### src/rtl/swerv_types.sv
// Shared types for the LSU DCCM arbiter: FSM states and word geometry.
package swerv_types;

    typedef enum logic [1:0] {
        IDLE,
        MRG,
        WR
    } dccm_arb_state_e;

    localparam int unsigned DccmWordBytes = 4;

endpackage

### src/rtl/lsu_dccm_arb_if.sv
// Request/response bundle between core, DMA, DCCM and the LSU DCCM arbiter.
interface lsu_dccm_arb_if #(
    parameter int DCCM_BITS = 16
);
    logic                 core_req_valid;
    logic                 core_req_ready;
    logic                 core_req_wr;
    logic [DCCM_BITS-1:0] core_req_addr;
    logic [31:0]          core_req_wdata;

    logic                 dma_req_valid;
    logic                 dma_req_ready;
    logic                 dma_req_wr;
    logic [DCCM_BITS-1:0] dma_req_addr;
    logic [31:0]          dma_req_wdata;
    logic [3:0]           dma_req_be;

    logic                 dccm_wren;
    logic                 dccm_rden;
    logic [DCCM_BITS-1:0] dccm_wr_addr;
    logic [DCCM_BITS-1:0] dccm_rd_addr_lo;
    logic [DCCM_BITS-1:0] dccm_rd_addr_hi;
    logic [31:0]          dccm_wr_data;
    logic [31:0]          dccm_rd_data_lo;

    logic                 core_rsp_valid;
    logic                 dma_rsp_valid;
    logic [31:0]          rsp_data;

    // Arbiter view.
    modport slave (
        input  core_req_valid, core_req_wr, core_req_addr, core_req_wdata,
        input  dma_req_valid, dma_req_wr, dma_req_addr, dma_req_wdata, dma_req_be,
        input  dccm_rd_data_lo,
        output core_req_ready, dma_req_ready,
        output dccm_wren, dccm_rden, dccm_wr_addr, dccm_rd_addr_lo, dccm_rd_addr_hi,
        output dccm_wr_data,
        output core_rsp_valid, dma_rsp_valid, rsp_data
    );

    // Requester and memory view.
    modport master (
        output core_req_valid, core_req_wr, core_req_addr, core_req_wdata,
        output dma_req_valid, dma_req_wr, dma_req_addr, dma_req_wdata, dma_req_be,
        output dccm_rd_data_lo,
        input  core_req_ready, dma_req_ready,
        input  dccm_wren, dccm_rden, dccm_wr_addr, dccm_rd_addr_lo, dccm_rd_addr_hi,
        input  dccm_wr_data,
        input  core_rsp_valid, dma_rsp_valid, rsp_data
    );
endinterface

### src/rtl/lsu_dccm_merge.sv
// Byte-lane merge for DMA partial writes: enabled lanes from wdata, others from rd_data.
module lsu_dccm_merge
    import swerv_types::*;
(
    input  logic [3:0]  be,
    input  logic [31:0] wdata,
    input  logic [31:0] rd_data,
    output logic [31:0] merged
);

    always_comb begin
        merged = rd_data;
        for (int i = 0; i < int'(DccmWordBytes); i++) begin
            if (be[i]) merged[8*i +: 8] = wdata[8*i +: 8];
        end
    end

endmodule

### src/rtl/lsu_dccm_arb.sv
// Arbitrates core and DMA access to the DCCM; DMA partial writes run as read-merge-write.
module lsu_dccm_arb
    import swerv_types::*;
#(
    parameter int DCCM_BITS      = 16,
    parameter int DMA_STARVE_MAX = 4
) (
    input logic           clk,
    input logic           rst,
    input logic           lsu_freeze_dc3,
    lsu_dccm_arb_if.slave bus
);

    localparam logic [3:0]           StarveMax = 4'(DMA_STARVE_MAX);
    localparam logic [DCCM_BITS-1:0] AlignMask = ~DCCM_BITS'(3);

    dccm_arb_state_e      state_q, state_d;
    logic [3:0]           starve_q, starve_d;
    logic                 core_pend_q, core_pend_d;
    logic                 dma_pend_q, dma_pend_d;
    logic [31:0]          merge_q, merge_d;
    logic [31:0]          merged;
    logic                 dma_win;
    logic                 dma_partial;
    logic [DCCM_BITS-1:0] core_addr;
    logic [DCCM_BITS-1:0] dma_addr;

    assign core_addr   = bus.core_req_addr & AlignMask;
    assign dma_addr    = bus.dma_req_addr & AlignMask;
    assign dma_partial = (bus.dma_req_be != 4'h0) && (bus.dma_req_be != 4'hF);

    lsu_dccm_merge u_merge (
        .be      (bus.dma_req_be),
        .wdata   (bus.dma_req_wdata),
        .rd_data (bus.dccm_rd_data_lo),
        .merged  (merged)
    );

    always_comb begin
        state_d             = state_q;
        starve_d            = starve_q;
        core_pend_d         = core_pend_q;
        dma_pend_d          = dma_pend_q;
        merge_d             = merge_q;
        dma_win             = 1'b0;
        bus.core_req_ready  = 1'b0;
        bus.dma_req_ready   = 1'b0;
        bus.dccm_wren       = 1'b0;
        bus.dccm_rden       = 1'b0;
        bus.dccm_wr_addr    = '0;
        bus.dccm_rd_addr_lo = '0;
        bus.dccm_wr_data    = '0;
        bus.core_rsp_valid  = 1'b0;
        bus.dma_rsp_valid   = 1'b0;
        bus.rsp_data        = rst ? 32'h0 : bus.dccm_rd_data_lo;

        // Reset and freeze both silence the port; everything below only runs when live.
        if (!rst && !lsu_freeze_dc3) begin
            bus.core_rsp_valid = core_pend_q;
            bus.dma_rsp_valid  = dma_pend_q;
            core_pend_d        = 1'b0;
            dma_pend_d         = 1'b0;

            unique case (state_q)
                IDLE: begin
                    dma_win = bus.dma_req_valid &&
                              (!bus.core_req_valid || starve_q == StarveMax);
                    if (dma_win) begin
                        if (!bus.dma_req_wr) begin
                            bus.dma_req_ready   = 1'b1;
                            bus.dccm_rden       = 1'b1;
                            bus.dccm_rd_addr_lo = dma_addr;
                            dma_pend_d          = 1'b1;
                        end else if (dma_partial) begin
                            // Internal read for the merge; no response to the DMA.
                            bus.dccm_rden       = 1'b1;
                            bus.dccm_rd_addr_lo = dma_addr;
                            state_d             = MRG;
                        end else begin
                            bus.dma_req_ready = 1'b1;
                            if (bus.dma_req_be == 4'hF) begin
                                bus.dccm_wren    = 1'b1;
                                bus.dccm_wr_addr = dma_addr;
                                bus.dccm_wr_data = bus.dma_req_wdata;
                            end
                        end
                    end else if (bus.core_req_valid) begin
                        bus.core_req_ready = 1'b1;
                        if (bus.core_req_wr) begin
                            bus.dccm_wren    = 1'b1;
                            bus.dccm_wr_addr = core_addr;
                            bus.dccm_wr_data = bus.core_req_wdata;
                        end else begin
                            bus.dccm_rden       = 1'b1;
                            bus.dccm_rd_addr_lo = core_addr;
                            core_pend_d         = 1'b1;
                        end
                    end
                end
                MRG: begin
                    merge_d = merged;
                    state_d = WR;
                end
                WR: begin
                    bus.dccm_wren     = 1'b1;
                    bus.dccm_wr_addr  = dma_addr;
                    bus.dccm_wr_data  = merge_q;
                    bus.dma_req_ready = 1'b1;
                    state_d           = IDLE;
                end
                default: state_d = IDLE;
            endcase

            // An RMW in flight counts as DMA being served, so it never ages the counter.
            if (dma_win || state_q != IDLE) begin
                starve_d = 4'h0;
            end else if (bus.dma_req_valid && starve_q < StarveMax) begin
                starve_d = starve_q + 4'h1;
            end
        end

        bus.dccm_rd_addr_hi = bus.dccm_rd_addr_lo;
    end

    always_ff @(posedge clk) begin
        if (rst) begin
            state_q     <= IDLE;
            starve_q    <= 4'h0;
            core_pend_q <= 1'b0;
            dma_pend_q  <= 1'b0;
            merge_q     <= 32'h0;
        end else begin
            state_q     <= state_d;
            starve_q    <= starve_d;
            core_pend_q <= core_pend_d;
            dma_pend_q  <= dma_pend_d;
            merge_q     <= merge_d;
        end
    end

endmodule

### src/flat_wrapper.sv
// flat-port wrapper written by rule: the top's interface ports become plain ports
module lsu_dccm_arb_flat import swerv_types::*;
#(
    parameter int DCCM_BITS      = 16,
    parameter int DMA_STARVE_MAX = 4
)
  (clk, rst, lsu_freeze_dc3, bus_core_req_valid, bus_core_req_wr, bus_core_req_addr, bus_core_req_wdata, bus_dma_req_valid, bus_dma_req_wr, bus_dma_req_addr, bus_dma_req_wdata, bus_dma_req_be, bus_dccm_rd_data_lo, bus_core_req_ready, bus_dma_req_ready, bus_dccm_wren, bus_dccm_rden, bus_dccm_wr_addr, bus_dccm_rd_addr_lo, bus_dccm_rd_addr_hi, bus_dccm_wr_data, bus_core_rsp_valid, bus_dma_rsp_valid, bus_rsp_data);
  lsu_dccm_arb_if #(.DCCM_BITS(DCCM_BITS)) bus_i ();
  input logic clk;
  input logic rst;
  input logic lsu_freeze_dc3;
  input wire logic [$bits(bus_i.core_req_valid)-1:0] bus_core_req_valid;
  input wire logic [$bits(bus_i.core_req_wr)-1:0] bus_core_req_wr;
  input wire logic [$bits(bus_i.core_req_addr)-1:0] bus_core_req_addr;
  input wire logic [$bits(bus_i.core_req_wdata)-1:0] bus_core_req_wdata;
  input wire logic [$bits(bus_i.dma_req_valid)-1:0] bus_dma_req_valid;
  input wire logic [$bits(bus_i.dma_req_wr)-1:0] bus_dma_req_wr;
  input wire logic [$bits(bus_i.dma_req_addr)-1:0] bus_dma_req_addr;
  input wire logic [$bits(bus_i.dma_req_wdata)-1:0] bus_dma_req_wdata;
  input wire logic [$bits(bus_i.dma_req_be)-1:0] bus_dma_req_be;
  input wire logic [$bits(bus_i.dccm_rd_data_lo)-1:0] bus_dccm_rd_data_lo;
  output wire logic [$bits(bus_i.core_req_ready)-1:0] bus_core_req_ready;
  output wire logic [$bits(bus_i.dma_req_ready)-1:0] bus_dma_req_ready;
  output wire logic [$bits(bus_i.dccm_wren)-1:0] bus_dccm_wren;
  output wire logic [$bits(bus_i.dccm_rden)-1:0] bus_dccm_rden;
  output wire logic [$bits(bus_i.dccm_wr_addr)-1:0] bus_dccm_wr_addr;
  output wire logic [$bits(bus_i.dccm_rd_addr_lo)-1:0] bus_dccm_rd_addr_lo;
  output wire logic [$bits(bus_i.dccm_rd_addr_hi)-1:0] bus_dccm_rd_addr_hi;
  output wire logic [$bits(bus_i.dccm_wr_data)-1:0] bus_dccm_wr_data;
  output wire logic [$bits(bus_i.core_rsp_valid)-1:0] bus_core_rsp_valid;
  output wire logic [$bits(bus_i.dma_rsp_valid)-1:0] bus_dma_rsp_valid;
  output wire logic [$bits(bus_i.rsp_data)-1:0] bus_rsp_data;
  assign bus_i.core_req_valid = bus_core_req_valid;
  assign bus_i.core_req_wr = bus_core_req_wr;
  assign bus_i.core_req_addr = bus_core_req_addr;
  assign bus_i.core_req_wdata = bus_core_req_wdata;
  assign bus_i.dma_req_valid = bus_dma_req_valid;
  assign bus_i.dma_req_wr = bus_dma_req_wr;
  assign bus_i.dma_req_addr = bus_dma_req_addr;
  assign bus_i.dma_req_wdata = bus_dma_req_wdata;
  assign bus_i.dma_req_be = bus_dma_req_be;
  assign bus_i.dccm_rd_data_lo = bus_dccm_rd_data_lo;
  assign bus_core_req_ready = bus_i.core_req_ready;
  assign bus_dma_req_ready = bus_i.dma_req_ready;
  assign bus_dccm_wren = bus_i.dccm_wren;
  assign bus_dccm_rden = bus_i.dccm_rden;
  assign bus_dccm_wr_addr = bus_i.dccm_wr_addr;
  assign bus_dccm_rd_addr_lo = bus_i.dccm_rd_addr_lo;
  assign bus_dccm_rd_addr_hi = bus_i.dccm_rd_addr_hi;
  assign bus_dccm_wr_data = bus_i.dccm_wr_data;
  assign bus_core_rsp_valid = bus_i.core_rsp_valid;
  assign bus_dma_rsp_valid = bus_i.dma_rsp_valid;
  assign bus_rsp_data = bus_i.rsp_data;
  lsu_dccm_arb #(.DCCM_BITS(DCCM_BITS), .DMA_STARVE_MAX(DMA_STARVE_MAX)) u_core (.clk(clk), .rst(rst), .lsu_freeze_dc3(lsu_freeze_dc3), .bus(bus_i));
endmodule
### config.mk
export PLATFORM = ihp-sg13g2
export DESIGN_NAME = lsu_dccm_arb_flat
export DESIGN_NICKNAME = d
export VERILOG_FILES = /design/src/rtl/swerv_types.sv /design/src/rtl/lsu_dccm_arb_if.sv /design/src/rtl/lsu_dccm_merge.sv /design/src/rtl/lsu_dccm_arb.sv /design/src/flat_wrapper.sv
export SDC_FILE = /design/constraint.sdc
export NUM_CORES = 1
export LEC_CHECK = 0
export BUFFER_PORTS_ARGS = -buffer_cell sg13g2_buf_2
export CAP_MARGIN = 40
export CORE_ASPECT_RATIO = 0.8
export CORE_MARGIN = 17
export CORE_UTILIZATION = 47
export CTS_BUF_LIST = sg13g2_buf_2
export CTS_CLUSTER_DIAMETER = 120
export CTS_CLUSTER_SIZE = 6
export DETAILED_ROUTE_END_ITERATION = 10
export GPL_TIMING_DRIVEN = 0
export PLACE_DENSITY = 0.84
export SYNTH_ARGS = -nofsm -noshare
export SYNTH_HDL_FRONTEND = slang
export SYNTH_SLANG_ARGS = --single-unit
### constraint.sdc
create_clock -name clk -period 1.8 [get_ports clk]
set_input_delay 0.36 -clock clk [delete_from_list [all_inputs] [get_ports clk]]
set_output_delay 0.36 -clock clk [all_outputs]
set_load 0.05 [all_outputs]
### ihp-sg13g2_excerpts/config.mk
# From ihp-sg13g2/config.mk (excerpt)
# A value set with ?= is a default, which the design's own settings replace.
export DONT_USE_CELLS += \
sg13g2_lgcp_1 \
sg13g2_sighold \
sg13g2_slgcp_1 \
sg13g2_dfrbp_2
export CORE_MARGIN ?= 17.5
export PLACE_DENSITY ?= 0.65
export MIN_ROUTING_LAYER    ?= Metal2
export MAX_ROUTING_LAYER    ?= Metal5
### ihp-sg13g2_excerpts/tech.lef
# From ihp-sg13g2/lef/sg13g2_tech.lef (excerpt)
LAYER Metal2
  TYPE ROUTING ;
  DIRECTION VERTICAL ;
  PITCH 0.48 ;
  WIDTH 0.20 ;
END Metal2
LAYER Metal3
  TYPE ROUTING ;
  DIRECTION HORIZONTAL ;
  PITCH 0.42 ;
  WIDTH 0.20 ;
END Metal3
LAYER Metal4
  TYPE ROUTING ;
  DIRECTION VERTICAL ;
  PITCH 0.48 ;
  WIDTH 0.20 ;
END Metal4
LAYER Metal5
  TYPE ROUTING ;
  DIRECTION HORIZONTAL ;
  PITCH 0.42 ;
  WIDTH 0.20 ;
END Metal5
# From ihp-sg13g2/lef/sg13g2_stdcell.lef (excerpt)
SITE CoreSite
  CLASS CORE ;
  SIZE 0.48 BY 3.78 ;
END CoreSite
### ihp-sg13g2_excerpts/setRC.tcl
# From ihp-sg13g2/setRC.tcl (excerpt)
# kohm/um and pF/um, for estimates until the routed wires are extracted.
set_layer_rc -layer Metal2 -resistance 2.53519E-03 -capacitance 1.69121E-04
set_layer_rc -layer Metal3 -resistance 1.54329E-03 -capacitance 1.82832E-04
set_layer_rc -layer Metal4 -resistance 6.31424E-04 -capacitance 1.66454E-04
set_layer_rc -layer Metal5 -resistance 6.84051E-04 -capacitance 8.57431E-05
set_wire_rc -signal -resistance 2.07259E-03 -capacitance 1.73072E-04
set_wire_rc -clock -resistance 2.48603E-03 -capacitance 1.44812E-04
### ihp-sg13g2_excerpts/cells.lib
/* Parts of the Liberty data used for synthesis and timing (excerpt, values as in the source).
   Cells: for some kinds of gate, the type with the most total area after synthesis of the first
   run. It also covers part of the worst setup path after synthesis of the first run. Some of that
   path's arcs have their delay table, with only the index points near the path's slews and loads.
   Further tables are examples, with their first few index points only. Other cells, attributes and
   tables are omitted. */
/* ihp-sg13g2/lib/sg13g2_stdcell_typ_1p20V_25C.lib */
library (sg13g2_stdcell_typ_1p20V_25C) {
  delay_model : table_lookup;
  capacitive_load_unit (1,pf);
  leakage_power_unit : "1pW";
  time_unit : "1ns";
  voltage_unit : "1V";
  input_threshold_pct_fall : 50;
  input_threshold_pct_rise : 50;
  nom_temperature : 25;
  nom_voltage : 1.2;
  output_threshold_pct_fall : 50;
  output_threshold_pct_rise : 50;
  slew_lower_threshold_pct_fall : 20;
  slew_lower_threshold_pct_rise : 20;
  slew_upper_threshold_pct_fall : 80;
  slew_upper_threshold_pct_rise : 80;
  operating_conditions (sg13g2_stdcell_typ_1p20V_25C) {
    process : 1;
    temperature : 25;
    voltage : 1.2;
  }
  power_lut_template (POWER_7x7ds1) {
    variable_1 : input_transition_time;
    variable_2 : total_output_net_capacitance;
  }
  lu_table_template (TIMING_DELAY_7x7ds1) {
    variable_1 : input_net_transition;
    variable_2 : total_output_net_capacitance;
  }
  power_lut_template (passive_POWER_7x1ds1) {
    variable_1 : input_transition_time;
  }
  cell (sg13g2_a21oi_1) {
    area : 9.072;
    cell_leakage_power : 114.477;
    pin (Y) {
      direction : "output";
      function : "!((A1*A2)+B1)";
      max_capacitance : 0.3;
      internal_power () {
        related_pin : "B1";
        rise_power (POWER_7x7ds1) {
          index_1 ("0.0186, 0.0966, 0.174");
          index_2 ("0.001, 0.0234");
          values ( \
            "0.00220478, 0.00264468", \
            "0.00214634, 0.00240001", \
            "0.00229774, 0.00232475" \
          );
        }
      }
    }
    pin (A1) {
      direction : "input";
      capacitance : 0.00301392;
    }
    pin (A2) {
      direction : "input";
      capacitance : 0.00304949;
    }
    pin (B1) {
      direction : "input";
      capacitance : 0.00287829;
    }
  }
  cell (sg13g2_buf_1) {
    area : 7.2576;
    pin (X) {
      direction : "output";
      function : "A";
      max_capacitance : 0.3;
      timing () {
        related_pin : "A";
        timing_sense : positive_unate;
        timing_type : combinational;
        cell_rise (TIMING_DELAY_7x7ds1) {
          index_1 ("0.3294, 0.6408");
          index_2 ("0.039, 0.0648");
          values ( \
            "0.246186, 0.317797", \
            "0.292117, 0.363637" \
          );
        }
      }
    }
    pin (A) {
      direction : "input";
      capacitance : 0.00226339;
    }
  }
  cell (sg13g2_buf_2) {
    area : 9.072;
    pin (X) {
      direction : "output";
      function : "A";
      max_capacitance : 0.6;
      timing () {
        related_pin : "A";
        timing_sense : positive_unate;
        timing_type : combinational;
        cell_fall (TIMING_DELAY_7x7ds1) {
          index_1 ("0.0186, 0.0966");
          index_2 ("0.001, 0.0468");
          values ( \
            "0.0610477, 0.122568", \
            "0.0973287, 0.160149" \
          );
        }
      }
    }
    pin (A) {
      direction : "input";
      capacitance : 0.00261926;
    }
  }
  cell (sg13g2_dfrbpq_1) {
    area : 48.9888;
    cell_leakage_power : 510.516;
    pin (Q) {
      direction : "output";
      function : "IQ";
      max_capacitance : 0.3;
    }
    pin (CLK) {
      direction : "input";
      capacitance : 0.00276968;
      internal_power () {
        rise_power (passive_POWER_7x1ds1) {
          index_1 ("0.0186, 0.0966");
          values ( \
            "0.0110468, 0.0106605" \
          );
        }
      }
    }
    pin (D) {
      direction : "input";
      capacitance : 0.00141962;
    }
    pin (RESET_B) {
      direction : "input";
      capacitance : 0.00508666;
    }
    ff (IQ,IQN) {
      clear : "RESET_B'";
      clocked_on : "CLK";
      next_state : "D";
    }
  }
  cell (sg13g2_nand2_1) {
    area : 7.2576;
    cell_leakage_power : 81.2456;
    pin (Y) {
      direction : "output";
      function : "!(A*B)";
      max_capacitance : 0.3;
    }
    pin (A) {
      direction : "input";
      capacitance : 0.00288593;
    }
    pin (B) {
      direction : "input";
      capacitance : 0.00297812;
    }
  }
  cell (sg13g2_nand3_1) {
    area : 9.072;
    pin (Y) {
      direction : "output";
      function : "!(A*B*C)";
      max_capacitance : 0.3;
      timing () {
        related_pin : "C";
        timing_sense : negative_unate;
        timing_type : combinational;
        cell_fall (TIMING_DELAY_7x7ds1) {
          index_1 ("0.0186, 0.0966");
          index_2 ("0.001, 0.0234, 0.039");
          values ( \
            "0.0571511, 0.192513, 0.285443", \
            "0.0828929, 0.223763, 0.317191" \
          );
        }
      }
    }
    pin (A) {
      direction : "input";
      capacitance : 0.00287977;
    }
    pin (B) {
      direction : "input";
      capacitance : 0.00300949;
    }
    pin (C) {
      direction : "input";
      capacitance : 0.00297917;
    }
  }
  cell (sg13g2_nor2_1) {
    area : 7.2576;
    pin (Y) {
      direction : "output";
      function : "!(A+B)";
      max_capacitance : 0.3;
      timing () {
        related_pin : "A";
        timing_sense : negative_unate;
        timing_type : combinational;
        cell_rise (TIMING_DELAY_7x7ds1) {
          index_1 ("0.0186, 0.0966, 0.174");
          index_2 ("0.001, 0.0234");
          values ( \
            "0.0419479, 0.172917", \
            "0.0656106, 0.20404", \
            "0.078468, 0.231196" \
          );
        }
      }
    }
    pin (A) {
      direction : "input";
      capacitance : 0.00304068;
    }
    pin (B) {
      direction : "input";
      capacitance : 0.00291906;
    }
  }
  cell (sg13g2_nor2b_1) {
    area : 9.072;
    cell_leakage_power : 130.258;
    pin (Y) {
      direction : "output";
      function : "!(A+!B_N)";
      max_capacitance : 0.3;
    }
    pin (A) {
      direction : "input";
      capacitance : 0.00292348;
    }
    pin (B_N) {
      direction : "input";
      capacitance : 0.00226593;
    }
  }
  cell (sg13g2_nor2b_2) {
    area : 12.7008;
    pin (Y) {
      direction : "output";
      function : "!(A+!B_N)";
      max_capacitance : 0.6;
      timing () {
        related_pin : "B_N";
        timing_sense : positive_unate;
        timing_type : combinational;
        cell_rise (TIMING_DELAY_7x7ds1) {
          index_1 ("0.0966, 0.174");
          index_2 ("0.001, 0.0468, 0.078");
          values ( \
            "0.116584, 0.252127, 0.34221", \
            "0.14183, 0.278166, 0.368214" \
          );
        }
      }
    }
    pin (A) {
      direction : "input";
      capacitance : 0.00567165;
    }
    pin (B_N) {
      direction : "input";
      capacitance : 0.00268047;
    }
  }
  cell (sg13g2_o21ai_1) {
    area : 9.072;
    cell_leakage_power : 126.64;
    pin (Y) {
      direction : "output";
      function : "!((A1+A2)*B1)";
      max_capacitance : 0.3;
      timing () {
        related_pin : "A2";
        timing_sense : negative_unate;
        timing_type : combinational;
        cell_rise (TIMING_DELAY_7x7ds1) {
          index_1 ("0.0186, 0.0966");
          index_2 ("0.039, 0.0648");
          values ( \
            "0.323736, 0.501108", \
            "0.359716, 0.537206" \
          );
        }
      }
    }
    pin (A1) {
      direction : "input";
      capacitance : 0.00337155;
    }
    pin (A2) {
      direction : "input";
      capacitance : 0.0033406;
    }
    pin (B1) {
      direction : "input";
      capacitance : 0.00320963;
    }
  }
  cell (sg13g2_or2_1) {
    area : 9.072;
    pin (X) {
      direction : "output";
      function : "(A+B)";
      max_capacitance : 0.3;
      timing () {
        related_pin : "B";
        timing_sense : positive_unate;
        timing_type : combinational;
        cell_fall (TIMING_DELAY_7x7ds1) {
          index_1 ("0.0186, 0.0966, 0.174");
          index_2 ("0.001, 0.0234");
          values ( \
            "0.0860163, 0.150795", \
            "0.117977, 0.183621", \
            "0.140645, 0.207804" \
          );
        }
      }
    }
    pin (A) {
      direction : "input";
      capacitance : 0.00246875;
    }
    pin (B) {
      direction : "input";
      capacitance : 0.00229712;
    }
  }
}
# Word-level counts from Yosys, hierarchy flattened
# Cells that the tools add are included.
# W data, S select, Z words.
[word_totals]
regBits = 40
latch_bits = 0
mem_bits_rw = 0
mem_bits_ro = 0
n_memories = 0
[op_classes]
add_sub_neg = 1
mul = 0
n_div = 0
magnitude_cmp = 1
eq_ne = 8
shifts = 0
n_mux = 67
n_bitwise = 0
reduce_logical = 16
[ops]
columns = ["cell", "n"]
rows = [
  ["$mux W32", 8],
  ["$mux W16", 14],
  ["$pmux W32 S2", 1],
  ["$mux W8", 4],
  ["$pmux W16 S2", 1],
  ["$mux W1", 31],
  ["$mux W4", 2],
  ["$mux W2", 3],
  ["$add A4 B1 Y4 const B", 1],
  ["$eq A4 B3 Y1 const B", 1],
  ["$eq A4 B4 Y1 const B", 1],
  ["$logic_and A1 B1 Y1", 4],
  ["$lt A4 B3 Y1 const B", 1],
  ["$ne A2 B1 Y1 const B", 2],
  ["$ne A4 B4 Y1 const B", 1],
  ["$pmux W1 S2", 2],
  ["$pmux W2 S2", 1],
  ["$reduce_and A2 Y1", 2],
  ["$reduce_and A4 Y1", 1],
  ["$reduce_bool A2 Y1", 2],
  ["$reduce_bool A4 Y1", 1],
  ["$logic_not A1 Y1", 3],
  ["$eq A2 B1 Y1 const B", 1],
  ["$eq A2 B2 Y1 const B", 1],
  ["3 further kinds", 4],
]

# Logic depth before layout (Yosys ltp)
# Gate-level depths: netlist of the first run.
[logic_depth]
depth_word = 8
ltp_mapped = 10

# Modules after synthesis
# Synthesis of the first run repeated with hierarchy kept, for this count alone.
[unflattened]
cells_unflattened = 542
area_unflattened_um2 = 6880.2
[modules_own_cells]
columns = ["mod", "instances", "cells_per_inst", "area_each_um2", "seq_area_each_um2"]
rows = [
  ["lsu_dccm_arb", 1, 506, 6118.1, 1959.6],
  ["lsu_dccm_merge", 1, 36, 762.0, 0.0],
]

# Worst setup path after synthesis of the first run
# No wires, ideal clock.
[synth_timing]
path_kind = "input to output"
start = "input port rst"
end = "output port bus_dccm_rd_addr_lo[10]"
t_arrival_ns = 1.790
slack_ns = -0.350
stages = 8
path_buffers = 3
path_cell_list = "nor2_1 nor2b_2 nand3_1 or2_1 buf_2 buf_2 o21ai_1 buf_1"
[synth_between]
elab_chain_len = 3
[synth_rtl]
columns = ["item", "line_no", "source"]
rows = [
  ["start, declared", "flat_wrapper.sv:10", "input logic rst;"],
  ["$logic_not A1 Y1", "lsu_dccm_arb.sv:58", "if (!rst && !lsu_freeze_dc3) begin"],
  ["$logic_and A1 B1 Y1", "lsu_dccm_arb.sv:58", ""],
  ["$mux W16", "lsu_dccm_arb.sv:58", ""],
  ["end, declared", "flat_wrapper.sv:27", "output wire logic [$bits(bus_i.dccm_rd_addr_lo)-1:0] bus_dccm_rd_addr_lo;"],
]
# No other way between the ends.

# Final worst setup path of the first run
[layout_timing]
start = "register u_core.starve_q[1]"
end = "output port bus_dccm_rd_addr_lo[9]"
[layout_between]
elab_chain_len = 6
[layout_rtl]
columns = ["item", "line_no", "source"]
rows = [
  ["start, declared", "lsu_dccm_arb.sv:18", "logic [3:0] starve_q, starve_d;"],
  ["start signal, assigned", "lsu_dccm_arb.sv:134", "starve_q <= starve_d;"],
  ["$eq A4 B3 Y1", "lsu_dccm_arb.sv:67", "(!bus.core_req_valid || starve_q == StarveMax);"],
  ["$logic_or A1 B1 Y1", "lsu_dccm_arb.sv:67", ""],
  ["$logic_and A1 B1 Y1", "lsu_dccm_arb.sv:66", "dma_win = bus.dma_req_valid &&"],
  ["$mux W16", "lsu_dccm_arb.sv:68", "if (dma_win) begin"],
  ["$mux W16", "lsu_dccm_arb.sv:64", "unique case (state_q)"],
  ["$mux W16", "lsu_dccm_arb.sv:58", ""],
]
# No other way between the ends.

# The excerpt's cells in the synthesized netlist of the first run
[synth_cells_by_type]
columns = ["cell_type", "n", "area_um2"]
rows = [
  ["dfrbpq_1", 40, 1959.6],
  ["a21oi_1", 71, 644.1],
  ["nor2b_1", 66, 598.8],
  ["o21ai_1", 63, 571.5],
  ["nor2_1", 68, 493.5],
  ["nand2_1", 53, 384.7],
  ["buf_1", 43, 312.1],
  ["buf_2", 18, 163.3],
  ["nand3_1", 4, 36.3],
  ["or2_1", 4, 36.3],
  ["nor2b_2", 1, 12.7],
  ["types not in the excerpt (17)", 134, 1308.1],
  ["all cells", 565, 6520.9],
]

# Cell delays on the worst setup path before layout of the first run
# No wires, ideal clock.
[synth_path_start]
path_kind = "input to output"
port_arrival_ns = 0.3600
[synth_path_arcs]
columns = ["cell_type", "arc", "edge_in_out", "in_slew_ns", "output_load_pF", "arc_delay_ns", "t_out_ns"]
rows = [
  ["nor2_1", "A->Y", "fall->rise", 0.0000, 0.0139, 0.1109, 0.4709],
  ["nor2b_2", "B_N->Y", "rise->rise", 0.1300, 0.0119, 0.1597, 0.6306],
  ["nand3_1", "C->Y", "rise->fall", 0.0702, 0.0051, 0.0994, 0.7300],
  ["or2_1", "B->X", "fall->fall", 0.0691, 0.0026, 0.1113, 0.8413],
  ["buf_2", "A->X", "fall->fall", 0.0277, 0.0215, 0.0929, 0.9342],
  ["buf_2", "A->X", "fall->fall", 0.0456, 0.0312, 0.1144, 1.0486],
  ["o21ai_1", "A2->Y", "fall->rise", 0.0599, 0.0523, 0.4342, 1.4828],
  ["buf_1", "A->X", "rise->rise", 0.5368, 0.0500, 0.3073, 1.7901],
]
[synth_capture]
t_arrival_ns = 1.7901
t_required_ns = 1.4400
slack_ns = -0.3501

==> summary.md, run 1 <==
- **outcome** finished with violations
- **failing checks** setup timing
- **final critical path time including I/O delays and setup** 2.19 ns
- **peak clock frequency supported by timing** 0.456 GHz
- **antenna violations before repair** 0
- **worst-case setup margin in the final layout** -0.394 ns
- **Post-Synthesis Cells** 565
- **Final GP Congestion** 0.615
- **Design Power** 2.20 mW
- **number of max-fanout violations in the final report** 0
- **Unique masters post-synth** 28
- **Cell Area, Placed** 0.00940 mm²
- **buffers and inverters on the worst path** 7
- **Routed Antenna Nets** 0
- **maximum number of pins on one net before global-route repair** 11
- **cell types occupying the most area after synthesis** sg13g2_dfrbpq_1 (30%), sg13g2_a21oi_1 (9.9%), sg13g2_nor2b_1 (9.2%)
- **cell area after layout** 0.0116 mm²
- **crit path to** bus_dccm_rd_addr_lo[9]
- **count of cells along the worst register-to-register path** 10
- **Power Density** 190 mW/mm²
- **ranking of synthesized cells by instance count** sg13g2_a21oi_1 (71), sg13g2_nor2_1 (68), sg13g2_nor2b_1 (66)
- **RSZ-0062 raised after global routing** true
- **first-pass GRT wire length** 38200 µm
- **setup clock skew after layout** 0.0234 ns
- **setup slack of the worst register-to-register path** 0.17 ns
- **Core Footprint** 0.0134 mm²
- **DR vias** 5917
- **placed cell count** 889
- **sequential power share** 0.546
- **leakage power** 261 nW
- **most repeated library cell on the critical path** sg13g2_buf_1
- **number of top-level pins** 257
- **utilization of the core after routing** 0.866
- **die area** 0.0231 mm²
- **vias in the first global route** 5269
- **row count** 27
- **internal power** 1.59 mW
- **Clk pwr share** 0.146
- **number of H-tree branching levels** 3
- **average wire per standard cell** 32.0 µm
- **number of well taps** 0
- **switching power** 0.610 mW
- **library cell used as clock root buffer** sg13g2_buf_2
- **count of unresolved DRC violations after routing** 0
- **total length of routed wires** 30200 µm
- **nets@finish** 1084
- **drt via density** 6.27
- **number of synthesized register bits** 40
- **clk slew on worst S/H paths** 0.09 ns
- **overflow left after global routing** 0
- **Worst Setup End Kind** output port
- **Setup crit start kind** flop
- **number of setup violations in the final report** 78
- **Crit. path cell count** 12
- **clock buffer count from CTS** 9
- **Final HPWL DP** 19300 µm
- **part of the cycle the worst path needs** 1.22
- **Worst-Skew Late Latency** 0.26 ns
- **CTS tree** done
- **required time at the endpoint of the critical path** 1.44 ns
- **worst setup path startpoint** u_core.starve_q[1]
- **number of inserted diodes** 0
- **highest-delay cell along the critical path** sg13g2_dfrbpq_2
- **sequential fraction of the synthesis area** 0.301
- **total iterations of the first detailed-routing run** 6
- **YS warnings** 1
- **Avg Inst Size Synth** 11.5 µm²
- **top cell type by total area after synthesis** sg13g2_dfrbpq_1
- **count of max-cap constraint violations** 0
- **IR drop worst, VDD** 2690 µV
- **critical-path maximum fanout** 3
- **global-route usage over all layers** 0.146
- **number of max-slew violations in the final report** 0
- **Worst Tran Pin Value** 0.243 ns
- **P&R area growth vs syn** 77.5%
- **buffer depth of the longest clock path** 2
- **Setup Crit Path Kind** reg -> out
- **ratio of cells with drive above 1 in the final layout** 0.368
- **vertical extent of the die** 139 µm
- **kind of cell adding the most delay to the critical path** buffers and inverters
- **total clock sinks** 40
- **most frequent cell after synthesis** sg13g2_a21oi_1
- **Post-CTS Hold Buffers** 0
- **worst path arrival time** 1.83 ns
- **PortBufs** 242
- **cells traversed along the worst timing path** or2_1 -> buf_1 -> o21ai_1 -> buf_1 -> and4_1 -> buf_8 -> buf_16 -> buf_1 -> nand2_2 -> o21ai_1 -> buf_2 -> buf_8
- **fraction of power spent switching nets** 0.277
- **slew margin rel.** 0.903
- **starting utilization of the core area** 0.488
- **worst reg2reg path startpoint** u_core.state_q[0]
- **Final Instance Count excl. Fillers** 943
- **Mapped Area** 0.00652 mm²
- **worst hold path type** reg -> reg
- **dominant synthesized flop cell** sg13g2_dfrbpq_1
- **logic gate share of total power** 0.308
- **R2R Path End** u_core.merge_q[23]
- **proportion of netlist area held by the largest area contributor** 0.301
- **Hold Vio Cnt, Final** 0
- **x dimension of the die** 166 µm
- **drt initial violations** 625
- **largest stage delay on the critical path** 0.22 ns
[worst register-to-register path: stages, from the launching register on]
cell and delay, ns:
sg13g2_dfrbpq_2 0.20, sg13g2_buf_1 0.13, sg13g2_nor2b_1 0.19, sg13g2_nand2_1 0.08, sg13g2_buf_1 0.12, sg13g2_buf_1 0.17
sg13g2_buf_1 0.14, sg13g2_buf_1 0.18, sg13g2_nor2_1 0.12, sg13g2_a21oi_1 0.07, sg13g2_nor2_1 0.11
[power groups by stage]
stage	Sequential [mW]	Clock, mW	Combinational [mW]
after floorplan	1.23	0	0.307
after global placement	1.23	0	0.497
after detailed placement	1.23	0	0.522
after CTS	1.20	0.293	0.609
after global routing	1.20	0.354	0.709
final	1.20	0.322	0.679
[sequential cells by signal (all words and copies together) (netlist names)]
name	flops
u_core.core_pend_q	1
u_core.dma_pend_q	1
u_core.merge_q	32
u_core.starve_q	4
u_core.state_q	2
[cells by family after synthesis]
family,share of synthesized area
and+or+nand+nor,0.306
AOI/OAI and AO/OA,0.262
buffers and inverters,0.129
DFF,0.301
other,0.00223
[per-stage QoR]
step           TNS, ns  hold slack [ns]  setup slack, ns
2_1_floorplan    -2.63            0.277           -0.221
3_3_place_gp     -7.25            0.288           -0.203
3_5_place_dp    -26.37            0.289           -0.478
4_1_cts          -2.37            0.308          -0.0970
5_1_grt         -30.44            0.313           -0.493
6_report        -23.79            0.321           -0.394
[area by class of cell]
type	count	area, µm²
tie cells	46	334
inverters	52	285
repair buffers	329	4360
fillers	433	1800
clock buffers	9	81.6
plain buffers	61	780
multi-input cells	406	3770
flip-flops and latches	40	1970
[placed cells by master (no fill, tap or decap), types with 2 or more instances in the layout]
cell type | netlist | routed
sg13g2_nand4_1 | 3 | 3
sg13g2_o21ai_1 | 63 | 63
sg13g2_a21o_1 | 35 | 35
sg13g2_nand2_2 | 0 | 12
sg13g2_buf_8 | 3 | 70
sg13g2_a221oi_1 | 2 | 2
sg13g2_nor3_2 | 2 | 2
sg13g2_nand2b_1 | 2 | 2
sg13g2_a21oi_2 | 0 | 2
sg13g2_or2_1 | 4 | 3
sg13g2_tielo | 1 | 6
sg13g2_nor2_1 | 68 | 67
sg13g2_inv_1 | 52 | 51
sg13g2_nor2b_2 | 1 | 2
sg13g2_dfrbpq_2 | 0 | 6
sg13g2_buf_4 | 1 | 34
sg13g2_and2_1 | 7 | 6
sg13g2_dfrbpq_1 | 40 | 34
sg13g2_a22oi_1 | 2 | 2
sg13g2_buf_2 | 18 | 200
sg13g2_nand3b_1 | 15 | 15
sg13g2_nand3_1 | 4 | 4
sg13g2_or4_1 | 2 | 2
sg13g2_nor2b_1 | 66 | 65
sg13g2_tiehi | 1 | 40
sg13g2_nor3_1 | 4 | 4
sg13g2_a21oi_1 | 71 | 69
sg13g2_buf_1 | 43 | 80
sg13g2_nand2_1 | 53 | 41
sg13g2_buf_16 | 0 | 15
[layer usage]
metal | global-route usage | wire length, µm
Metal2 | 0.393 | 14200
Metal4 | 0.0110 | 3990
Metal3 | 0.207 | 11900
Metal5 | 0 | 73
[how the worst min path moves through the flow]
stage,cells past startpoint,start,end
floorplan,2,u_core.core_pend_q,u_core.core_pend_q
global placement,2,u_core.core_pend_q,u_core.core_pend_q
detailed placement,2,u_core.core_pend_q,u_core.core_pend_q
CTS,2,u_core.core_pend_q,u_core.core_pend_q
global route,3,rst,u_core.starve_q[2]
finish,2,u_core.merge_q[24],u_core.merge_q[24]
[timing repair]
action,4_1_cts,5_1_grt
cloned,0,0
setup buffers,37,13
endpoints found under the hold margin,0,0
resized for setup,201,50
pin swaps,56,22
setup endpoints to repair,77,78
Power figures use the tool's default switching activity.
==> run 2, diff against run 1 <==
- SETUP_SLACK_MARGIN: not set -> 0.2
==> summary.md, run 2 (synthesis results as in run 1) <==
- **logic gate share of total power** 0.326, +0.018
- **switching power** 0.657 mW, +7.7%
- **Worst Setup End Kind** output port
- **placed cell count** 890, +0.11%
- **average wire per standard cell** 36.8 µm, +15%
- **Hold Vio Cnt, Final** 0, unchanged
- **overflow left after global routing** 0, unchanged
- **Setup Crit Path Kind** reg -> out
- **worst path arrival time** 1.92 ns, +0.09 ns
- **number of max-slew violations in the final report** 0, unchanged
- **die area** 0.0231 mm², unchanged
- **largest stage delay on the critical path** 0.21 ns, about the same
- **total iterations of the first detailed-routing run** 4, -2
- **global-route usage over all layers** 0.164, +0.0184
- **outcome** finished with violations
- **number of inserted diodes** 0, unchanged
- **largest registers ranked by flip-flop count** u_core.merge_q x32, u_core.starve_q x4, u_core.state_q x2
- **Routed Antenna Nets** 0, unchanged
- **Clk pwr share** 0.149, +0.003
- **CTS tree** done
- **Worst-Skew Late Latency** 0.27 ns, about the same
- **crit path to** bus_core_req_ready
- **sequential power share** 0.525, -0.021
- **number of well taps** 0, unchanged
- **buffer depth of the longest clock path** 2, unchanged
- **nets@finish** 1104, +1.8%
- **failing checks** setup timing
- **Design Power** 2.29 mW, +3.8%
- **row count** 27, unchanged
- **number of max-fanout violations in the final report** 0, unchanged
- **RSZ-0062 raised after global routing** true
- **vertical extent of the die** 139 µm, unchanged
- **worst-case setup margin in the final layout** -0.478 ns, -0.0835 ns
- **required time at the endpoint of the critical path** 1.44 ns, about the same
- **Power Density** 184 mW/mm², -3.2%
- **number of setup violations in the final report** 78, unchanged
- **peak clock frequency supported by timing** 0.439 GHz, -3.7%
- **number of top-level pins** 257, unchanged
- **Final Hold Slack** 0.322 ns, +0.00116 ns
- **fraction of power spent switching nets** 0.288, +0.0105
- **maximum number of pins on one net before global-route repair** 9, -2
- **area of all sequential standard cells** 0.00197 mm², about the same
- **highest-delay cell along the critical path** sg13g2_dfrbpq_2
- **total clock sinks** 40, unchanged
- **count of cells along the worst register-to-register path** 11, +1
- **worst setup path startpoint** u_core.state_q[1]
- **critical-path maximum fanout** 3, unchanged
- **Core Footprint** 0.0134 mm², unchanged
- **most repeated library cell on the critical path** sg13g2_buf_2
- **most flop-heavy register** u_core.merge_q
- **area of the multi-input gates** 0.00384 mm², +1.8%
- **internal power** 1.63 mW, +2.3%
- **setup slack of the worst register-to-register path** 0.17 ns, about the same
- **part of the cycle the worst path needs** 1.27, +0.0464
- **clk slew on worst S/H paths** 0.08 ns, about the same
- **Final GP Congestion** 0.606, -1.4%
- **antenna violations before repair** 0, unchanged
- **P&R area growth vs syn** 90.3%
- **Setup crit start kind** flop
- **drt initial violations** 802, +28%
- **worst hold path type** reg -> reg
- **Final Instance Count excl. Fillers** 963, +2.1%
- **number of flip-flops under the largest register name** 32, unchanged
- **cell area after layout** 0.0124 mm², +7.2%
- **IR drop worst, VDD** 3270 µV, +22%
- **most common cell after layout, fill and taps aside** sg13g2_buf_2
- **ratio of cells with drive above 1 in the final layout** 0.426, +0.0578
- **Worst Tran Pin Value** 0.228 ns, -0.0157 ns
- **count of max-cap constraint violations** 0, unchanged
- **Post-CTS Hold Buffers** 0, unchanged
- **x dimension of the die** 166 µm, unchanged
- **worst reg2reg path startpoint** u_core.state_q[1]
- **library cell used as clock root buffer** sg13g2_buf_2
- **slew margin rel.** 0.909, +0.00627
- **cells traversed along the worst timing path** buf_8 -> or2_1 -> buf_8 -> nor2b_2 -> nand3_1 -> buf_1 -> buf_2 -> buf_2 -> buf_2 -> buf_2 -> buf_1 -> buf_2 -> buf_2 -> buf_1 -> buf_2 -> inv_4 -> buf_8
- **vias in the first global route** 5555, +5.4%
- **Cell Area, Placed** 0.00967 mm², +2.9%
- **fillcell total** 282, -35%
- **clock buffer count from CTS** 9, unchanged
- **starting utilization of the core area** 0.488, unchanged
- **most frequent cells in the layout** sg13g2_buf_2 (216), sg13g2_a21oi_1 (69), sg13g2_buf_1 (68), sg13g2_buf_8 (68), sg13g2_nor2_1 (67)
- **PortBufs** 242, unchanged
- **leakage power** 249 nW, -4.6%
- **final critical path time including I/O delays and setup** 2.28 ns, +0.0835 ns
- **number of H-tree branching levels** 3, unchanged
- **first-pass GRT wire length** 42300 µm, +11%
- **worst slack at placement** -0.481 ns, -0.00250 ns
- **setup clock skew after layout** 0.0177 ns, -0.00575 ns
- **count of unresolved DRC violations after routing** 0, unchanged
- **DR vias** 6539, +11%
- **drt via density** 6.79, +8.2%
- **Final HPWL DP** 19500 µm, +0.75%
- **total length of routed wires** 35400 µm, +17%
- **R2R Path End** u_core.merge_q[23]
==> run 2: cell types whose count changed in the layout (fill, tap and decap cells not counted), moves of 2 or more <==
cell	previous run	this run
sg13g2_buf_1	80	68
sg13g2_buf_16	15	31
sg13g2_a21o_2	0	30
sg13g2_buf_8	70	68
sg13g2_a21o_1	35	5
sg13g2_buf_2	200	216
sg13g2_buf_4	34	36
==> run 2: worst max-delay path, delay by kind of cell (launching register included) <==
family / cells / cell delay, ns
buffers and inverters: 14 / 1.04
and+or+nand+nor: 3 / 0.40
DFF: 1 / 0.21
==> run 2: worst min path at each step <==
stage | from | end | slack (ns) | depth (start not counted)
after floorplan | u_core.core_pend_q | u_core.core_pend_q | 0.28 | 2
after global placement | u_core.core_pend_q | u_core.core_pend_q | 0.29 | 2
after detailed placement | u_core.merge_q[22] | u_core.merge_q[22] | 0.30 | 2
after CTS | u_core.merge_q[3] | u_core.merge_q[3] | 0.31 | 2
after global routing | u_core.merge_q[30] | u_core.merge_q[30] | 0.33 | 2
final | u_core.merge_q[29] | u_core.merge_q[29] | 0.32 | 2
==> run 2: cell type report <==
class | instances | share of cell area
Timing Repair Buffer | 345 | 0.389
Multi-Input combinational cell | 406 | 0.309
Sequential cell | 40 | 0.159
Buffer | 65 | 0.0868
Tie cell | 46 | 0.0269
Inverter | 52 | 0.0232
Clock buffer | 9 | 0.00658
==> run 2: power by group through the flow <==
stage          Clock, mW  Combinational [mW]  Sequential [mW]
2_1_floorplan          0               0.325             1.23
3_3_place_gp           0               0.517             1.23
3_5_place_dp           0               0.542             1.23
4_1_cts            0.305               0.643             1.20
5_1_grt            0.376               0.772             1.20
6_report           0.340               0.746             1.20
==> run 2: metrics by stage <==
step / utilization / TNS (ns)
4_1_cts: 0.883 / -9.47
3_3_place_gp: 0.702 / -5.76
2_1_floorplan: - / -2.61
6_report: 0.928 / -24.98
5_1_grt: 0.928 / -31.58
3_5_place_dp: 0.723 / -25.55
==> run 2: per-layer routing <==
metal / global-route usage / part of all wire / routed length (µm) / up-vias
Metal5: 0 / 0.0027 / 94 / -
Metal4: 0.0335 / 0.19 / 6730 / 28
Metal3: 0.220 / 0.37 / 13000 / 836
Metal2: 0.439 / 0.44 / 15600 / 3089
Metal1: - / - / - / 2586
==> run 2: repair_timing <==
| item | CTS | global route |
|---|---|---|
| pin swaps | 38 | 26 |
| setup endpoints to repair | 95 | 124 |
| endpoints found under the hold margin | 0 | 0 |
| resized for setup | 215 | 68 |
| setup buffers | 44 | 20 |
==> run 3, diff against run 2 <==
- ABC_AREA: not set -> 1
- CORE_UTILIZATION: 47 -> 46
- PLACE_DENSITY: 0.84 -> 0.9
==> summary.md, run 3 <==
- **clock buffer count from CTS** 9, unchanged
- **buffer depth of the longest clock path** 2, unchanged
- **total clock sinks** 40, unchanged
- **top cell type by total area after synthesis** sg13g2_dfrbpq_1
- **YS warnings** 1, unchanged
- **x dimension of the die** 165 µm, -0.15%
- **dominant synthesized flop cell** sg13g2_dfrbpq_1
- **Last stage** 5_1_grt
- **Final HPWL DP** 21500 µm, +10%
- **number of H-tree branching levels** 3, unchanged
- **Final GP Congestion** 0.621, +2.5%
- **proportion of netlist area held by the largest area contributor** 0.308, +0.00777
- **run-stopping error** [ERROR DPL-0038] Utilization greater than 100%, impossible to legalize
- **cell types occupying the most area after synthesis** sg13g2_dfrbpq_1 (31%), sg13g2_nand2_1 (12%), sg13g2_a21oi_1 (7.7%)
- **sequential fraction of the synthesis area** 0.308, +0.00777
- **number of synthesized register bits** 40, unchanged
- **Avg Inst Size Synth** 11.3 µm², -1.8%
- **outcome** did not finish
- **Mapped Area** 0.00636 mm², -2.5%
- **endpoint with the least setup slack after the last global-route repair** u_core.starve_q[2]$_SDFFE_PP0P_/D
- **Post-CTS Hold Buffers** 0, unchanged
- **number of top-level pins** 257, unchanged
- **PortBufs** 241, -0.41%
- **worst endpoint kind after the last repair** sequential cell input
- **library cell used as clock root buffer** sg13g2_buf_2
- **row count** 27, unchanged
- **worst slack at placement** -0.478 ns, +0.00255 ns
- **Cell Area, Placed** 0.00976 mm², +0.90%
- **maximum number of pins on one net before global-route repair** 11
- **ranking of synthesized cells by instance count** sg13g2_nand2_1 (102), sg13g2_buf_1 (58), sg13g2_a21oi_1 (54)
- **Post-Synthesis Cells** 561, -0.71%
- **vertical extent of the die** 139 µm, -0.15%
- **most frequent cell after synthesis** sg13g2_nand2_1
- **Unique masters post-synth** 22, -21%
- **starting utilization of the core area** 0.475, -0.0122
run 3: timing repair:
action | in CTS
resized for setup | 313
setup endpoints to repair | 94
pin swaps | 62
setup buffers | 73
run 3: kinds of logic after synthesis:
kind of cell,synth area share
other,0.00228
DFF,0.308
buffers and inverters,0.134
AOI/OAI and AO/OA,0.206
and+or+nand+nor,0.349
run 3: per-stage QoR:
stage | TNS [ns] | std cells
CTS | -0.747 | 974
detailed placement | -25.38 | 892
global placement | -4.58 | 846
floorplan | 0 | 605
==> run 4, diff against run 3 <==
- CORE_ASPECT_RATIO: 0.8 -> not set
- CORE_UTILIZATION: 46 -> 40
- CTS_BUF_LIST: sg13g2_buf_2 -> not set
- CTS_CLUSTER_DIAMETER: 120 -> not set
- CTS_CLUSTER_SIZE: 6 -> not set
- PLACE_DENSITY: 0.9 -> not set
- PLACE_DENSITY_LB_ADDON: not set -> 0.15
- SETUP_SLACK_MARGIN: 0.2 -> not set
==> summary.md, run 4 <==
- **RSZ-0062 raised after global routing** true
- **slew margin rel.** 0.910
- **critical-path maximum fanout** 3
- **peak clock frequency supported by timing** 0.528 GHz
- **nets@finish** 1080
- **Setup crit start kind** input port
- **ranking of synthesized cells by instance count** sg13g2_nand2_1 (102), sg13g2_buf_1 (58), sg13g2_a21oi_1 (54)
- **dominant synthesized flop cell** sg13g2_dfrbpq_1
- **YS warnings** 1, unchanged
- **Metal2 WL** 14000 µm
- **CTS tree** done
- **required time at the endpoint of the critical path** 1.44 ns
- **Post-Synthesis Cells** 561, unchanged
- **R2R Path End** u_core.merge_q[3]
- **number of flip-flops under the largest register name** 32
- **Metal3 WL** 11200 µm
- **drt initial violations** 551
- **fillcell total** 685
- **Final GP Congestion** 0.580, -6.6%
- **Power Density** 197 mW/mm²
- **worst path arrival time** 1.54 ns
- **row count** 32, +19%
- **Unique masters post-synth** 22, unchanged
- **antenna violations before repair** 0
- **kind of cell adding the most delay to the critical path** buffers and inverters
- **global-route usage over all layers** 0.130
- **vertical extent of the die** 160 µm, +15%
- **Mapped Area** 0.00636 mm², unchanged
- **Worst Tran Pin Value** 0.225 ns
- **logic gate share of total power** 0.290
- **count of max-cap constraint violations** 0
- **Final Hold Slack** 0.295 ns
- **vias in the first global route** 5247
- **number of max-fanout violations in the final report** 0
- **clock buffer count from CTS** 9, unchanged
- **Crit. path cell count** 11
- **buffers and inverters on the worst path** 6
- **Metal4 WL** 1890 µm
- **die area** 0.0256 mm²
- **clk slew on worst S/H paths** 0.04 ns
- **setup clock skew after layout** 0.00400 ns
- **Avg Inst Size Synth** 11.3 µm², unchanged
- **drt via density** 5.80
- **leakage power** 365 nW
- **sequential power share** 0.538
- **worst-case setup margin in the final layout** -0.0951 ns
- **count of unresolved DRC violations after routing** 0
- **number of inserted diodes** 0
- **library cell used as clock root buffer** sg13g2_buf_4
- **largest stage delay on the critical path** 0.20 ns
- **proportion of netlist area held by the largest area contributor** 0.308, unchanged
- **Final HPWL DP** 20500 µm, -4.6%
- **summed negative setup slack over all endpoints** -1.33 ns
- **ratio of cells with drive above 1 in the final layout** 0.425
- **most frequent cells in the layout** sg13g2_buf_2 (219), sg13g2_buf_1 (83), sg13g2_buf_8 (68)
- **outcome** finished with violations
- **Setup Crit Path Kind** in -> out
- **setup slack of the worst register-to-register path** 0.46 ns
- **total length of routed wires** 27100 µm
- **Worst-Skew Late Latency** 0.22 ns
- **largest registers ranked by flip-flop count** u_core.merge_q x32, u_core.starve_q x4, u_core.state_q x2
- **first-pass GRT wire length** 37900 µm
- **starting utilization of the core area** 0.418, -0.0574
- **buffer depth of the longest clock path** 2, unchanged
- **P&R area growth vs syn** 80.0%
- **switching power** 0.580 mW
- **sequential fraction of the synthesis area** 0.308, unchanged
- **part of the cycle the worst path needs** 1.05
- **crit path to** bus_dccm_wr_addr[6]
- **number of max-slew violations in the final report** 0
- **failing checks** setup timing
- **number of synthesized register bits** 40, unchanged
- **worst setup path startpoint** bus_dma_req_be[0]
- **PortBufs** 241, unchanged
- **most flop-heavy register** u_core.merge_q
- **number of H-tree branching levels** 3, unchanged
- **number of well taps** 0
- **Hold Vio Cnt, Final** 0
- **cells traversed along the worst timing path** buf_16 -> buf_16 -> nand4_1 -> inv_1 -> nand3_1 -> o21ai_1 -> buf_2 -> buf_8 -> nand2_1 -> nand2_1 -> buf_4
- **total iterations of the first detailed-routing run** 5
- **most frequent cell after synthesis** sg13g2_nand2_1
- **worst reg2reg path startpoint** u_core.state_q[0]
- **final critical path time including I/O delays and setup** 1.90 ns
- **top cell type by total area after synthesis** sg13g2_dfrbpq_1
- **most common cell after layout, fill and taps aside** sg13g2_buf_2
- **number of setup violations in the final report** 32
- **x dimension of the die** 160 µm, -3.2%
- **worst hold path type** reg -> reg
- **total clock sinks** 40, unchanged
- **DR vias** 5448
- **worst slack at placement** -0.447 ns, +0.0316 ns
- **average wire per standard cell** 28.9 µm
- **Post-CTS Hold Buffers** 0, unchanged
- **cell types occupying the most area after synthesis** sg13g2_dfrbpq_1 (31%), sg13g2_nand2_1 (12%), sg13g2_a21oi_1 (7.7%)
- **Clk pwr share** 0.171
- **number of top-level pins** 257, unchanged
- **overflow left after global routing** 0
- **Routed Antenna Nets** 0
- **maximum number of pins on one net before global-route repair** 9
- **fraction of power spent switching nets** 0.258
- **highest-delay cell along the critical path** sg13g2_nand4_1
- **Core Footprint** 0.0152 mm²
- **count of cells along the worst register-to-register path** 8
- **IR drop worst, VDD** 7200 µV
- **internal power** 1.67 mW
- **Worst Setup End Kind** output port
## run 4: cell counts after synthesis
No cell type changed its count.
## run 4: worst min-delay path by stage
stage	start	endpoint	cells after the start
finish	u_core.merge_q[24]	u_core.merge_q[24]	2
global route	lsu_freeze_dc3	u_core.state_q[1]	3
CTS	u_core.merge_q[26]	u_core.merge_q[26]	2
detailed placement	u_core.merge_q[26]	u_core.merge_q[26]	2
global placement	u_core.merge_q[31]	u_core.merge_q[31]	2
floorplan	u_core.merge_q[2]	u_core.merge_q[2]	2
## run 4: cell families after synthesis
kind of cell | after synthesis | synth area share
AOI/OAI and AO/OA | 138 | 0.206
buffers and inverters | 120 | 0.134
DFF | 40 | 0.308
other | 2 | 0.00228
and+or+nand+nor | 261 | 0.349
## run 4: stage by stage
step / util / cells / area, µm² / power [mW]
2_1_floorplan: - / 605 / 6760 / 1.52
3_3_place_gp: 0.588 / 846 / 8940 / 1.72
3_5_place_dp: 0.610 / 893 / 9280 / 1.75
4_1_cts: 0.686 / 920 / 10400 / 2.19
5_1_grt: 0.752 / 939 / 11400 / 2.33
6_report: 0.752 / 939 / 11400 / 2.25
## run 4: final cells by class
type                            count  area, µm²  share of cell area
Multi-Input combinational cell    399       3770               0.329
Buffer                             69        864              0.0755
Timing Repair Buffer              326       4090               0.358
Clock buffer                        9        131              0.0114
Inverter                           50        281              0.0246
Sequential cell                    40       1970               0.172
Tie cell                           46        334              0.0292
## run 4: worst min-delay path, stage by stage, from the launching register on
cell and delay (ns):
sg13g2_dfrbpq_1 0.18, sg13g2_inv_1 0.03, sg13g2_a21oi_1 0.05
## run 4: layer usage
metal / share of wire / up-vias / global-route usage
Metal4: 0.070 / 8 / 0.00422
Metal2: 0.52 / 2496 / 0.332
Metal3: 0.41 / 314 / 0.199
Metal5: 0.00059 / - / 0
Metal1: - / 2630 / -
## run 4: power by group through the flow
stage	Clock [mW]	Combinational [mW]	Sequential [mW]
floorplan	0	0.293	1.22
global placement	0	0.493	1.22
detailed placement	0	0.523	1.23
CTS	0.398	0.582	1.21
global route	0.433	0.691	1.21
finish	0.385	0.653	1.21
## run 4: timing repair
action                                  CTS  global route
cloned                                    0             0
endpoints found under the setup margin   76            81
hold endpoints to repair                  0             0
resized for setup                       153           125
setup buffers                            18            21
pin swaps                                13            29
